<file path="src/rtl/rnd_top_module_if.sv">
// Symbol-generator handshake bundle: start/seed towards the generator,
// done pulse and current 2-bit symbol back to the consumer.
interface rnd_top_module_if #(
    parameter int REG_WIDTH = 6
);
    logic                 start_rnd;
    logic [REG_WIDTH-1:0] seed;
    logic                 done_rnd;
    logic [1:0]           x_out;

    modport master (
        output start_rnd,
        output seed,
        input  done_rnd,
        input  x_out
    );

    modport slave (
        input  start_rnd,
        input  seed,
        output done_rnd,
        output x_out
    );
endinterface

</file>
<file path="src/rtl/rnd_top_module.sv">
// Seeded 2-bit pseudo-random symbol generator: controller FSM sequencing a
// Fibonacci LFSR and a symbol counter; emits 2^CNT_WIDTH symbols per start.

module rnd_ctrl (
    input  logic clk,
    input  logic rst,
    input  logic start_rnd,
    input  logic cnt_last,
    output logic load,
    output logic step,
    output logic done_rnd
);
    typedef enum logic [1:0] {
        IDLE = 2'd0,
        RUN  = 2'd1,
        DONE = 2'd2
    } state_t;

    state_t state_reg;
    state_t state_next;
    logic   done_reg;

    always_comb begin
        state_next = state_reg;
        load       = 1'b0;
        step       = 1'b0;
        case (state_reg)
            IDLE: begin
                if (start_rnd) begin
                    load       = 1'b1;
                    state_next = RUN;
                end
            end
            RUN: begin
                step = 1'b1;
                if (cnt_last) begin
                    state_next = DONE;
                end
            end
            DONE: begin
                state_next = IDLE;
            end
            default: begin
                state_next = IDLE;
            end
        endcase
    end

    // done is registered from the next state so it is high exactly while in DONE
    always_ff @(posedge clk) begin
        if (!rst) begin
            state_reg <= IDLE;
            done_reg  <= 1'b0;
        end else begin
            state_reg <= state_next;
            done_reg  <= (state_next == DONE);
        end
    end

    assign done_rnd = done_reg;
endmodule

module rnd_datapath #(
    parameter int REG_WIDTH = 6,
    parameter int CNT_WIDTH = 3
) (
    input  logic                 clk,
    input  logic                 rst,
    input  logic                 load,
    input  logic                 step,
    input  logic [REG_WIDTH-1:0] seed,
    output logic                 cnt_last,
    output logic [1:0]           x_out
);
    logic [REG_WIDTH-1:0] lfsr_reg;
    logic [REG_WIDTH-1:0] lfsr_next;
    logic [REG_WIDTH-1:0] lfsr_shift;
    logic [REG_WIDTH-1:0] seed_safe;
    logic [CNT_WIDTH-1:0] cnt_reg;
    logic [CNT_WIDTH-1:0] cnt_next;
    logic                 fb;

    // top-two-bit tap gives x^6+x^5+1 (maximal length) at the default width
    assign fb            = lfsr_reg[REG_WIDTH-1] ^ lfsr_reg[REG_WIDTH-2];
    assign lfsr_shift[0] = fb;

    generate
        for (genvar gi = 1; gi < REG_WIDTH; gi++) begin : g_shift
            assign lfsr_shift[gi] = lfsr_reg[gi-1];
        end
    endgenerate

    // an all-zero LFSR would lock up, so a zero seed is replaced by 1
    assign seed_safe = (seed == '0) ? {{(REG_WIDTH-1){1'b0}}, 1'b1} : seed;

    always_comb begin
        lfsr_next = lfsr_reg;
        cnt_next  = cnt_reg;
        if (load) begin
            lfsr_next = seed_safe;
            cnt_next  = '0;
        end else if (step) begin
            lfsr_next = lfsr_shift;
            cnt_next  = cnt_reg + CNT_WIDTH'(1);
        end
    end

    always_ff @(posedge clk) begin
        if (!rst) begin
            lfsr_reg <= '0;
            cnt_reg  <= '0;
        end else begin
            lfsr_reg <= lfsr_next;
            cnt_reg  <= cnt_next;
        end
    end

    assign cnt_last = &cnt_reg;
    assign x_out    = lfsr_reg[1:0];
endmodule

module rnd_top_module #(
    parameter int REG_WIDTH = 6,
    parameter int CNT_WIDTH = 3
) (
    input  logic              clk,
    input  logic              rst,
    rnd_top_module_if.slave   bus
);
    logic load;
    logic step;
    logic cnt_last;
    logic done;

    rnd_ctrl u_ctrl (
        .clk       (clk),
        .rst       (rst),
        .start_rnd (bus.start_rnd),
        .cnt_last  (cnt_last),
        .load      (load),
        .step      (step),
        .done_rnd  (done)
    );

    rnd_datapath #(
        .REG_WIDTH (REG_WIDTH),
        .CNT_WIDTH (CNT_WIDTH)
    ) u_dp (
        .clk      (clk),
        .rst      (rst),
        .load     (load),
        .step     (step),
        .seed     (bus.seed),
        .cnt_last (cnt_last),
        .x_out    (bus.x_out)
    );

    assign bus.done_rnd = done;
endmodule

</file>
<file path="src/flat_wrapper.sv">
// flat-port wrapper written by rule: the top's interface ports become plain ports
module rnd_top_module_flat 
#(
    parameter int REG_WIDTH = 6,
    parameter int CNT_WIDTH = 3
)
  (clk, rst, bus_start_rnd, bus_seed, bus_done_rnd, bus_x_out);
  rnd_top_module_if #(.REG_WIDTH(REG_WIDTH)) bus_i ();
  input  logic clk;
  input  logic rst;
  input wire logic [$bits(bus_i.start_rnd)-1:0] bus_start_rnd;
  input wire logic [$bits(bus_i.seed)-1:0] bus_seed;
  output wire logic [$bits(bus_i.done_rnd)-1:0] bus_done_rnd;
  output wire logic [$bits(bus_i.x_out)-1:0] bus_x_out;
  assign bus_i.start_rnd = bus_start_rnd;
  assign bus_i.seed = bus_seed;
  assign bus_done_rnd = bus_i.done_rnd;
  assign bus_x_out = bus_i.x_out;
  rnd_top_module #(.REG_WIDTH(REG_WIDTH), .CNT_WIDTH(CNT_WIDTH)) u_core (.clk(clk), .rst(rst), .bus(bus_i));
endmodule
</file>
<file path="config.mk">
export PLATFORM = asap7
export DESIGN_NAME = rnd_top_module_flat
export DESIGN_NICKNAME = d
export VERILOG_FILES = /design/src/rtl/rnd_top_module_if.sv /design/src/rtl/rnd_top_module.sv /design/src/flat_wrapper.sv
export SDC_FILE = /design/constraint.sdc
export NUM_CORES = 1
export LEC_CHECK = 0
export BUFFER_PORTS_ARGS = -buffer_cell BUFx4_ASAP7_75t_R
export CORE_AREA = 2 2 6.1 6.3
export CORNER = BC
export DETAILED_ROUTE_END_ITERATION = 10
export DIE_AREA = 0 0 8.1 8.3
export PLACE_DENSITY = 0.76
export SLEW_MARGIN = 40
export SYNTH_ARGS = -nofsm -noshare
export SYNTH_HDL_FRONTEND = slang
export SYNTH_HIERARCHICAL = 1
export SYNTH_MINIMUM_KEEP_SIZE = 0
export SYNTH_SLANG_ARGS = --single-unit
export TNS_END_PERCENT = 5
</file>
<file path="constraint.sdc">
# times in ps, capacitances in fF
create_clock -name clk -period 240 [get_ports clk]
set_input_delay 12 -clock clk [delete_from_list [all_inputs] [get_ports clk]]
set_output_delay 12 -clock clk [all_outputs]
set_load 2 [all_outputs]
</file>
### Word-level counts from Yosys, hierarchy flattened

Cells that the tools add are included.

* bits in latches: 0
* bits in writable memories: 0
* memory bits (read-only): 0
* logic and storage cells: 23
* output and inout bits: 3
* memories: 0
* register bits after elaboration: 12

* multiply operators: 0
* reductions and logical operators: 5
* $lt $le $gt $ge: 0
* div/mod/pow operators: 0
* $add $sub $neg: 1
* bitwise operators: 2
* muxes and demuxes: 9
* shift-type cells: 0
* equality and inequality tests: 2

Operators with widths (number)
* 6-bit 2-to-1 mux: 3
* 6-bit zero test: 1
* 2-bit 2-to-1 mux: 2
* 2-bit one-hot mux with 2 select lines: 1
* 3-bit by 1-bit adder with 3-bit output (second input constant): 1
* 1-bit 2-to-1 mux: 3
* 3-bit AND reduction: 1
* 2-bit by 1-bit equality test with 1-bit output (second input constant): 1
* 2-bit equality test (second input constant): 1
* 2-bit zero test: 1
* 2-bit nonzero test: 1
* 2-bit OR reduction: 1
* 1-bit NOT: 1
* 1-bit XOR: 1

### Longest topological paths before layout

Gate-level depths: netlist of the first run.

* depth in word-level cells: 4
* gate-level depth with buffers: 6
* depth with buffers taken out: 5

### By module

The synthesis of the first run kept the hierarchy.

Modules (own cells, without submodules)
* rnd_datapath: cells an instance 62, seq. area each 2.624 um2, times used 1, area each 7.523 um2
* rnd_ctrl: cells an instance 10, seq. area each 0.583 um2, times used 1, area each 1.239 um2

### Least setup slack after synthesis of the first run

Ideal clock, no wire load.

* path type: register to register
* start point: reg u_core.u_ctrl.state_reg[0]
* end point: reg u_core.u_dp.lfsr_reg[5]
* setup slack: 92.8 ps
* stages on the path, launching flop included: 7
* arrival: 132.1 ps
* required time: 225.0 ps
* path through: DFFHQNx1 -> INVx1 -> AND2x2 -> BUFx6f -> NAND2x1 -> OA211x2 -> OA21x2

* longest elaborated chain between the ends: 3
* elaborated cells on any way between the ends: 6
* classes of those cells: eq/ne: 1; mux: 3; reduce/logical: 2

Ends and longest elaborated chain
* start, declared: RTL line rnd_top_module.sv:19 `state_t state_reg;`
* start signal, assigned: RTL line rnd_top_module.sv:55 `state_reg <= state_next;`
* 2-bit by 1-bit equality test with 1-bit output: RTL line rnd_top_module.sv:27 `case (state_reg)`
* 1-bit 2-to-1 mux: RTL line rnd_top_module.sv:27
* via u_core.step: RTL line rnd_top_module.sv:131 `logic step;`
* 2-bit nonzero test (no line)
* end signal, assigned: RTL line rnd_top_module.sv:113 `lfsr_reg <= lfsr_next;`
* end, declared: RTL line rnd_top_module.sv:75 `logic [REG_WIDTH-1:0] lfsr_reg;`

The timed path passes the listed nets, and every way through them passes these cells.
A chain may end at the register's enable or synchronous reset.

### Worst setup path after layout of the first run

* start point: reg u_core.u_ctrl.state_reg[0]
* end point: reg u_core.u_dp.cnt_reg[1]

* elaborated cells on any way between the ends: 5
* classes of those cells: eq/ne: 1; mux: 2; reduce/logical: 2

RTL lines
* 2-bit by 1-bit equality test with 1-bit output: RTL line rnd_top_module.sv:27
* 1-bit 2-to-1 mux: RTL line rnd_top_module.sv:27
* via u_core.step: RTL line rnd_top_module.sv:131
* end signal, assigned: RTL line rnd_top_module.sv:114 `cnt_reg <= cnt_next;`
* end, declared: RTL line rnd_top_module.sv:79 `logic [CNT_WIDTH-1:0] cnt_reg;`

The timed path passes the listed nets, and every way through them passes these cells.

==> impl_metrics.toml, run 1 <==
[clocking]
cts-resized-gates = 0
post-cts-setup-buffers = 0
htreeDepth = 1
cts_root_buffer = "BUFx2"
cts_buffers = 3
numClockSinks = 11
hold_buffers = 0
cts_tree = "done"
clk_pin_slew_worst_paths_ps = 15
worstSkewPairLatency_ps = 29
clk_path_buf_depth = 2

[route]
wl_m3_um = 61
wl_per_cell_um = 1.241
vias = 582
wl_m4_um = 11
drc = 0
drt_first_pass_iters = 2
drtIter0Drc = 31
routed_wl_um = 139
routed_via_density = 5.196
detail-route-antenna-nets = 0
wl_m2_um = 56

[synthesis]
syn_inst = 72
ys_seq_elements = 11
yosysUniqueCellTypes = 20
seq_area_frac_synth_pct = 36.61
netlist_area_um2 = 8.763
ys_warn_count = 35
synth.avg_cell_area_um2 = 0.1217
synth.net_count = 81

[setup_path]
arrival_ps = 186
crit_chain = "INVx1, AND2x2, INVx1, OR2x2, AND4x1"
crit_type = "reg2reg"
crit_fanout = 13
cp.buffers_inverters = 2
max_stage_delay_ps = 46
cp_top_family = "simple AND/OR/NAND/NOR gates"
end_kind = "flop"
cp_common_cell = "INVx1"
cp_slowest_cell = "DFFHQNx1"
critPathLaunchType = "flop"
worstPathRequired_ps = 264

[global_routing]
grt_pass1_wl_um = 238
grtUsageTotal_pct = 2.810
grt.overflow.total = 0
grt_pass1_vias = 579
grt_max_degree = 14

[floorplan]
io_pins = 12
placementRows = 15
core-area_um2 = 16.18
die_h_um = 8.300
die-area_um2 = 67.23
dieWidth_um = 8.100
initial_utilization_pct = 54.15

[timing]
post-route-period-util_pct = 67.48
rsz0062_at_grt = "no"
tns_ps = 0
worst_clock_skew_ps = 1.634
drv_slew = 0
setup_violations = 0
worst_slew_pin_slew_ps = 50.90
relSlewSlack_pct = 84.09
fin_crit_ps = 161.9
finalHoldViolations = 0
max_freq_ghz = 6.175
hold_slack_ps = 5.263

[pwr]
swShare_pct = 26.55
cellPowerDensity_nw_per_um2 = 15540
p_switching_uw = 43.68
p_leak_nw = 6.527
power_frac_comb_pct = 24.0
ir_drop_uv = 3461
clkPwrFrac_pct = 27.6
p_int_uw = 120.8
pwr-share-seq_pct = 48.4

[cells_and_area]
n_antenna_cell = 0
fillers = 95
largest_reg_flops = 6
utilization_pct = 65.41
drive_gt1_share_pct = 48.78
area_delta_synth_final_pct = 20.79
finalNetCount = 92

[place]
port_buffers = 11
place_hpwl_um = 113.7
place_congestion = 0.5030

[flow_run]
cap_viol_max_count = 0

[status]
status = "complete, no violations"

[worst_hold_path]
hold_path.class = "in2reg"
-- cells by family after synthesis --
logic type / Yosys count / share of synthesized area (%)
buffers and inverters: 17 / 11.65
AND/OR/NAND/NOR: 27 / 27.79
XOR/XNOR: 2 / 3.661
AO/OA/AOI/OAI: 15 / 20.30
flip-flops: 11 / 36.61
-- per-stage QoR --
stage	instances	setup slack (ps)	total power, mW	cell area, µm²
3_5_place_dp	108	73.85	0.1215	10.29
2_1_floorplan	72	92.84	0.1153	8.763
6_report	112	78.06	0.1645	10.59
4_1_cts	112	78.80	0.1658	10.59
5_1_grt	112	71.49	0.1700	10.59
3_3_place_gp	108	76.54	0.1211	10.29
-- synthesized netlist by cell type (all sizes together) --
| cell | count | area (µm²) |
|---|---|---|
| BUF | 5 | 0.4666 |
| AND5 | 1 | 0.1166 |
| AO31 | 1 | 0.2333 |
| OAI21 | 2 | 0.2333 |
| NOR2 | 3 | 0.2624 |
| OR3 | 4 | 0.3499 |
| OA211 | 6 | 0.6998 |
| XNOR2 | 1 | 0.1604 |
| INV | 12 | 0.5540 |
| AND3 | 2 | 0.1750 |
| AND2 | 7 | 0.6124 |
| OR2 | 2 | 0.1750 |
| OA21 | 6 | 0.6124 |
| AND4 | 3 | 0.3062 |
| DFFHQN | 11 | 3.208 |
| NAND2 | 5 | 0.4374 |
| XOR2 | 1 | 0.1604 |
-- final cells by class --
cell class	count	area [µm²]	share of cell area, %
tap	30	0.8748	8.264
inverter	12	0.5540	5.234
sequential	11	3.208	30.30
multi-input combinational	44	4.534	42.84
timing repair buffer	11	1.123	10.61
clock buffer	4	0.2916	2.755
-- final timing paths --
kind / depth (start not counted) / slack, ps / endpoint / from
max: 5 / 78 / u_core/u_dp/cnt_reg[1]$_SDFFE_PP0P_ / u_core/u_ctrl/state_reg[0]$_SDFF_PN0_
min: 2 / 5 / u_core/u_dp/cnt_reg[0]$_SDFFE_PP0P_ / rst
max reg2reg: 5 / 78 / u_core/u_dp/cnt_reg[1]$_SDFFE_PP0P_ / u_core/u_ctrl/state_reg[0]$_SDFF_PN0_
min reg2reg: 1 / 46 / u_core/u_ctrl/state_reg[1]$_SDFF_PN0_ / u_core/u_ctrl/state_reg[1]$_SDFF_PN0_
-- power by group through the flow --
stage / registers (mW) / clock network, mW / logic (mW)
after floorplan: 0.0815 / 0 / 0.0338
final: 0.0796 / 0.0455 / 0.0394
after CTS: 0.0796 / 0.0465 / 0.0397
after global routing: 0.0798 / 0.0489 / 0.0413
after global placement: 0.0818 / 0 / 0.0393
after detailed placement: 0.0819 / 0 / 0.0395
-- cell usage in the layout (no fill, tap or decap) --
cell type,n
OA21x2,6
AO31x2,1
AND2x2,7
AND4x1,3
INVx1,11
BUFx2,4
XNOR2x2,1
XOR2x2,1
OAI21x1,2
NOR2x1,3
OR3x1,4
OA211x2,6
BUFx4,11
AND3x1,2
INVx3,1
DFFHQNx1,11
NAND2x1,5
OR2x2,2
AND5x1,1
-- layer usage --
layer	global-route usage (%)	share of wire, %	vias to the layer above
M1	-	-	255
M2	5.301	40	293
M3	5.060	44	23
M4	1.680	7.9	11
M5	1.867	7.2	0
M6	0	0	0
M7	0	0	-
No activity file was read; power rests on OpenSTA's default activity.
==> run 2, diff against run 1 <==
--- a/config.mk
+++ b/config.mk
@@ -6,11 +6,11 @@
 export NUM_CORES = 1
 export LEC_CHECK = 0
 export BUFFER_PORTS_ARGS = -buffer_cell BUFx4_ASAP7_75t_R
-export CORE_AREA = 2 2 6.1 6.3
+export CORE_MARGIN = 2
+export CORE_UTILIZATION = 48
 export CORNER = BC
 export DETAILED_ROUTE_END_ITERATION = 10
-export DIE_AREA = 0 0 8.1 8.3
-export PLACE_DENSITY = 0.76
+export PLACE_DENSITY = 0.72
 export SLEW_MARGIN = 40
 export SYNTH_ARGS = -nofsm -noshare
 export SYNTH_HDL_FRONTEND = slang
==> constraint.sdc (replaced) <==
# times in ps, capacitances in fF
create_clock -name clk -period 132 [get_ports clk]
set_input_delay 6.6 -clock clk [delete_from_list [all_inputs] [get_ports clk]]
set_output_delay 6.6 -clock clk [all_outputs]
set_load 2 [all_outputs]
==> run 2 against run 1 <==
The run now ends with negative setup slack unresolved. Final area increased by 9.8%. Clock power is 84% higher. Clock skew barely moved. First-iteration DRC count decreased by 45%. Sequential power is 81% higher. Worst setup slack got worse by 83 ps. Fmax increased by 19%. Core utilization rose by 2.7 points. Critical path type unchanged. Largest cell class unchanged. Largest power group unchanged. Highest routed layer unchanged.
==> impl_metrics.toml, run 2 (same netlist as run 1, synthesis figures left out) <==
[setup_path]
cp_common_cell = "BUFx3"
cp_slowest_cell = "DFFHQNx1"
rr_endpoint = "u_core/u_dp/lfsr_reg[5]$_SDFFE_PN0P_"
arrival_ps = 159
r2r_start = "u_core/u_ctrl/state_reg[0]$_SDFF_PN0_"
critPathLaunchType = "flop"
end_kind = "flop"
worstPathRequired_ps = 155
rrSetupSlack_ps = -4
crit_fanout = 6
crit_chain = "BUFx3, AND3x2, BUFx3, AND2x2, OA21x2"
r2r_cells = 5
startpoint = "u_core/u_ctrl/state_reg[0]$_SDFF_PN0_"
cp.buffers_inverters = 2
crit_type = "reg2reg"
max_stage_delay_ps = 40
cp_top_family = "simple AND/OR/NAND/NOR gates"
cp_num_cells = 5

[cells_and_area]
area_delta_synth_final_pct = 32.61
final_cell_mix = "11 x BUFx4, 11 x DFFHQNx1, 10 x INVx1, 7 x BUFx2"
fillers = 104
utilization_pct = 68.12
largest_reg_flops = 6
drive_gt1_share_pct = 57.61
finalNetCount = 102
n_antenna_cell = 0

[pwr]
p_leak_nw = 7.499
cellPowerDensity_nw_per_um2 = 27120
ir_drop_uv = 6310

[worst_hold_path]
whs_endpoint = "u_core/u_dp/lfsr_reg[0]$_SDFFE_PN0P_"
hold_path.class = "in2reg"
min_from = "bus_seed[3]"
min_path_cells = 4

[floorplan]
placementRows = 15
die_h_um = 8.272
dieWidth_um = 8.272
die-area_um2 = 68.43
io_pins = 12
core-area_um2 = 17.06
initial_utilization_pct = 51.37

[place]
port_buffers = 11
post-place-ws_ps = -11.56
place_hpwl_um = 119.6
place_congestion = 0.4920

[route]
detail-route-antenna-nets = 0
drtIter0Drc = 17
drt_first_pass_iters = 2
routed_via_density = 4.984
routed_wl_um = 148
vias = 608
wl_m2_um = 62
wl_m3_um = 61
drc = 0
wl_per_cell_um = 1.213
wl_m4_um = 10

[timing]
rsz0062_at_grt = "yes"
fin_crit_ps = 136.5
setup_violations = 6
max_freq_ghz = 7.327
post-route-period-util_pct = 103.4
fin_ws_ps = -4.477
tns_ps = -23.80
worst_clock_skew_ps = 1.680
finalHoldViolations = 0
worst_slew_pin_slew_ps = 32.73
drv_slew = 0
relSlewSlack_pct = 89.77

[status]
violations = "negative setup slack"
status = "finished, violations left"

[global_routing]
grtUsageTotal_pct = 2.889
grt_pass1_wl_um = 253
grt.overflow.total = 0
grt_max_degree = 8
grt_pass1_vias = 620

[clocking]
numClockSinks = 11
clk_pin_slew_worst_paths_ps = 15
htreeDepth = 1
cts_tree = "done"
clk_path_buf_depth = 2
cts_root_buffer = "BUFx2"
cts_buffers = 3
worstSkewPairLatency_ps = 30

[flow_run]
cap_viol_max_count = 0
run 2: how the worst max path moves through the flow:
stage | slack (ps) | endpoint
floorplan | -12 | u_core/u_dp/lfsr_reg[5]$_SDFFE_PN0P_
global placement | -12 | u_core/u_dp/lfsr_reg[0]$_SDFFE_PN0P_
detailed placement | -12 | u_core/u_dp/lfsr_reg[0]$_SDFFE_PN0P_
CTS | -8 | u_core/u_dp/cnt_reg[1]$_SDFFE_PP0P_
global route | -9 | u_core/u_dp/lfsr_reg[2]$_SDFFE_PN0P_
finish | -4 | u_core/u_dp/lfsr_reg[5]$_SDFFE_PN0P_
run 2: tightest hold or removal path, delay by kind of cell:
family                 cells  cell delay [ps]
and+or+nand+nor            1               14
AOI/OAI and AO/OA          1                9
buffers and inverters      2               19
run 2: area by class of cell:
cell class	count	area, µm²	share of cell area, %
Multi-Input combinational cell	44	4.666	40.15
Sequential cell	11	3.208	27.60
Timing Repair Buffer	21	2.012	17.31
Tap cell	30	0.8748	7.528
Inverter	12	0.5686	4.893
Clock buffer	4	0.2916	2.509
run 2: power breakdown:
group          internal, mW  leakage [nW]  switching [mW]  total (mW)
combinational        0.0539          5.54          0.0334      0.0873
sequential            0.137          1.79         0.00725       0.144
clock                0.0402         0.174          0.0433      0.0835
run 2: timing repair:
| item | in CTS | in global routing |
|---|---|---|
| endpoints found under the hold margin | 2 | 0 |
| hold buffers | 3 | 0 |
| resized for setup | 0 | 3 |
| pin swaps | 0 | 1 |
| setup buffers | 0 | 1 |
| endpoints found under the setup margin | 9 | 9 |
run 2: layer usage:
layer / vias up / track usage (%) / share of wire, %
M1: 275 / - / -
M2: 299 / 5.710 / 42
M3: 24 / 5.122 / 41
M4: 10 / 1.270 / 6.8
M5: 0 / 2.143 / 9.5
M6: 0 / 0 / 0
M7: - / 0 / 0
run 2: per-stage QoR:
step	cell area (µm²)	total power [mW]	hold WS (ps)	instances
2_1_floorplan	8.821	0.2103	7.630	72
3_3_place_gp	10.94	0.2309	33.66	114
3_5_place_dp	10.94	0.2312	33.51	114
4_1_cts	11.45	0.3138	7.403	121
5_1_grt	11.62	0.3236	7.322	122
6_report	11.62	0.3152	7.786	122
==> run 3, diff against run 2 <==
--- a/config.mk
+++ b/config.mk
@@ -9,7 +9,9 @@
 export CORE_MARGIN = 2
 export CORE_UTILIZATION = 48
 export CORNER = BC
+export CTS_CLUSTER_DIAMETER = 8
 export DETAILED_ROUTE_END_ITERATION = 10
+export GPL_TIMING_DRIVEN = 0
 export PLACE_DENSITY = 0.72
 export SLEW_MARGIN = 40
 export SYNTH_ARGS = -nofsm -noshare
==> run 3 against run 2 <==
The run still ends with negative setup slack unresolved. Worst setup slack got worse by 6.1 ps. Clock power rose by 0.8%. Sequential cell count unchanged. Clock skew is 0.29 ps lower. Sequential power about the same. Non-clock buffer count up 2. Hold slack worse by 2.3 ps. Fmax fell by 4.3%. Wire length is 6.1% higher. First-iteration DRC count down 82%. Critical path depth up 1. Via count increased by 7.2%.
==> impl_metrics.toml, run 3 (same netlist as run 1, synthesis figures left out) <==
[pwr]
cellPowerDensity_nw_per_um2 = 27150
p_leak_nw = 7.575
ir_drop_uv = 5899

[cells_and_area]
n_antenna_cell = 0
fillers = 105
multi_input_area_um2 = 4.593
largest_reg_flops = 6
area_delta_synth_final_pct = 34.60
final_area_um2 = 11.80
layout.cells.non_filler = 124
finalNetCount = 104
drive_gt1_share_pct = 56.38
final_cell_mix = "11 x BUFx4, 11 x DFFHQNx1, 10 x INVx1, 8 x BUFx2"
seq_area_um2 = 3.208

[floorplan]
core-area_um2 = 17.06
die-area_um2 = 68.43
die_h_um = 8.272
initial_utilization_pct = 51.37
dieWidth_um = 8.272
io_pins = 12
placementRows = 15

[timing]
relSlewSlack_pct = 89.54
fin_ws_ps = -10.60
max_freq_ghz = 7.012
worst_clock_skew_ps = 1.394
rsz0062_at_grt = "yes"
worst_slew_pin_slew_ps = 33.46
drv_slew = 0
fin_crit_ps = 142.6
finalHoldViolations = 0
setup_violations = 8
tns_ps = -57.54
post-route-period-util_pct = 108.0

[setup_path]
cp_slowest_cell = "DFFHQNx1"
crit_type = "reg2reg"
cp.buffers_inverters = 2
rrSetupSlack_ps = -11
r2r_cells = 6
crit_fanout = 5
worstPathRequired_ps = 160
r2r_start = "u_core/u_ctrl/state_reg[0]$_SDFF_PN0_"
arrival_ps = 171
critPathLaunchType = "flop"
end_kind = "flop"
cp_top_family = "compound AO/OA/AOI/OAI gates"
rr_endpoint = "u_core/u_dp/lfsr_reg[3]$_SDFFE_PN0P_"
max_stage_delay_ps = 43
crit_chain = "INVx1, AND2x4, BUFx6f, NAND2x1, OA211x2, OA21x2"

[clocking]
htreeDepth = 1
clk_pin_slew_worst_paths_ps = 16
clk_path_buf_depth = 2
cts_buffers = 3
numClockSinks = 11
worstSkewPairLatency_ps = 30
cts_root_buffer = "BUFx2"
cts_tree = "done"

[worst_hold_path]
min_from = "rst"
hold_path.class = "in2reg"
min_path_cells = 3
whs_endpoint = "u_core/u_ctrl/state_reg[1]$_SDFF_PN0_"

[place]
post-place-ws_ps = -18.07
place_inst = 113
port_buffers = 11
place_congestion = 0.5003
place_area_um2 = 10.82
place_hpwl_um = 114.1

[route]
drtIter0Drc = 3
detail-route-antenna-nets = 0
wl_m4_um = 11
routed_via_density = 5.258
wl_m3_um = 67
drt_first_pass_iters = 2
wl_per_cell_um = 1.266
routed_wl_um = 157
drc = 0
wl_m2_um = 68
vias = 652

[status]
status = "finished, violations left"
violations = "negative setup slack"

[global_routing]
grt_max_degree = 11
grt_pass1_wl_um = 263
grt_pass1_vias = 644
grtUsageTotal_pct = 2.993
grt.overflow.total = 0

[flow_run]
cap_viol_max_count = 0
run 3: how the worst max path moves through the flow:
stage,startpoint,end,slack (ps),depth (start not counted)
global route,u_core/u_ctrl/state_reg[0]$_SDFF_PN0_,u_core/u_dp/lfsr_reg[3]$_SDFFE_PN0P_,-11,6
finish,u_core/u_ctrl/state_reg[0]$_SDFF_PN0_,u_core/u_dp/lfsr_reg[3]$_SDFFE_PN0P_,-11,6
detailed placement,u_core/u_ctrl/state_reg[0]$_SDFF_PN0_,u_core/u_dp/lfsr_reg[3]$_SDFFE_PN0P_,-18,6
CTS,u_core/u_ctrl/state_reg[0]$_SDFF_PN0_,u_core/u_dp/cnt_reg[1]$_SDFFE_PP0P_,-10,5
floorplan,u_core/u_ctrl/state_reg[0]$_SDFF_PN0_,u_core/u_dp/lfsr_reg[5]$_SDFFE_PN0P_,-12,6
global placement,u_core/u_ctrl/state_reg[0]$_SDFF_PN0_,u_core/u_dp/lfsr_reg[3]$_SDFFE_PN0P_,-18,6
run 3: stage by stage:
step,hold slack (ps),util (%),power (mW)
2_1_floorplan,7.630,-,0.2103
3_3_place_gp,26.93,63.42,0.2286
3_5_place_dp,26.88,63.42,0.2292
4_1_cts,4.997,68.03,0.3179
5_1_grt,4.806,69.15,0.3296
6_report,5.479,69.15,0.3203
run 3: power by group:
| part | switching [mW] | total, mW | leakage (nW) | internal (mW) |
|---|---|---|---|---|
| Combinational | 0.0348 | 0.0916 | 5.62 | 0.0568 |
| Sequential | 0.00744 | 0.145 | 1.79 | 0.137 |
| Clock | 0.0439 | 0.0842 | 0.174 | 0.0402 |
run 3: layer usage:
layer / up-vias / part of all wire [%] / GRT usage [%]
M1: 279 / - / -
M2: 343 / 43 / 5.808
M3: 20 / 43 / 5.530
M4: 10 / 7.0 / 1.632
M5: 0 / 5.7 / 1.715
M6: 0 / 0 / 0
M7: - / 0 / 0
run 3: worst register-to-register path, delay by kind of cell, from the launching register on:
family          cells  stage delay, ps
compound gates      2              44
simple gates        2              25
flops               1              43
buf+inv             2              30
run 3: what timing repair did:
action,in CTS,in global routing
gates cloned,1,0
hold endpoints to repair,1,0
hold buffers,1,0
resized for setup,3,1
pin swaps,6,2
setup endpoints to repair,9,9
setup buffers,3,2
run 3: final cells by class:
class / instances / area share (%)
Multi-Input combinational cell: 44 / 38.94
Sequential cell: 11 / 27.19
Timing Repair Buffer: 18 / 14.46
Tap cell: 30 / 7.417
Inverter: 12 / 5.068
Buffer: 5 / 4.450
Clock buffer: 4 / 2.472
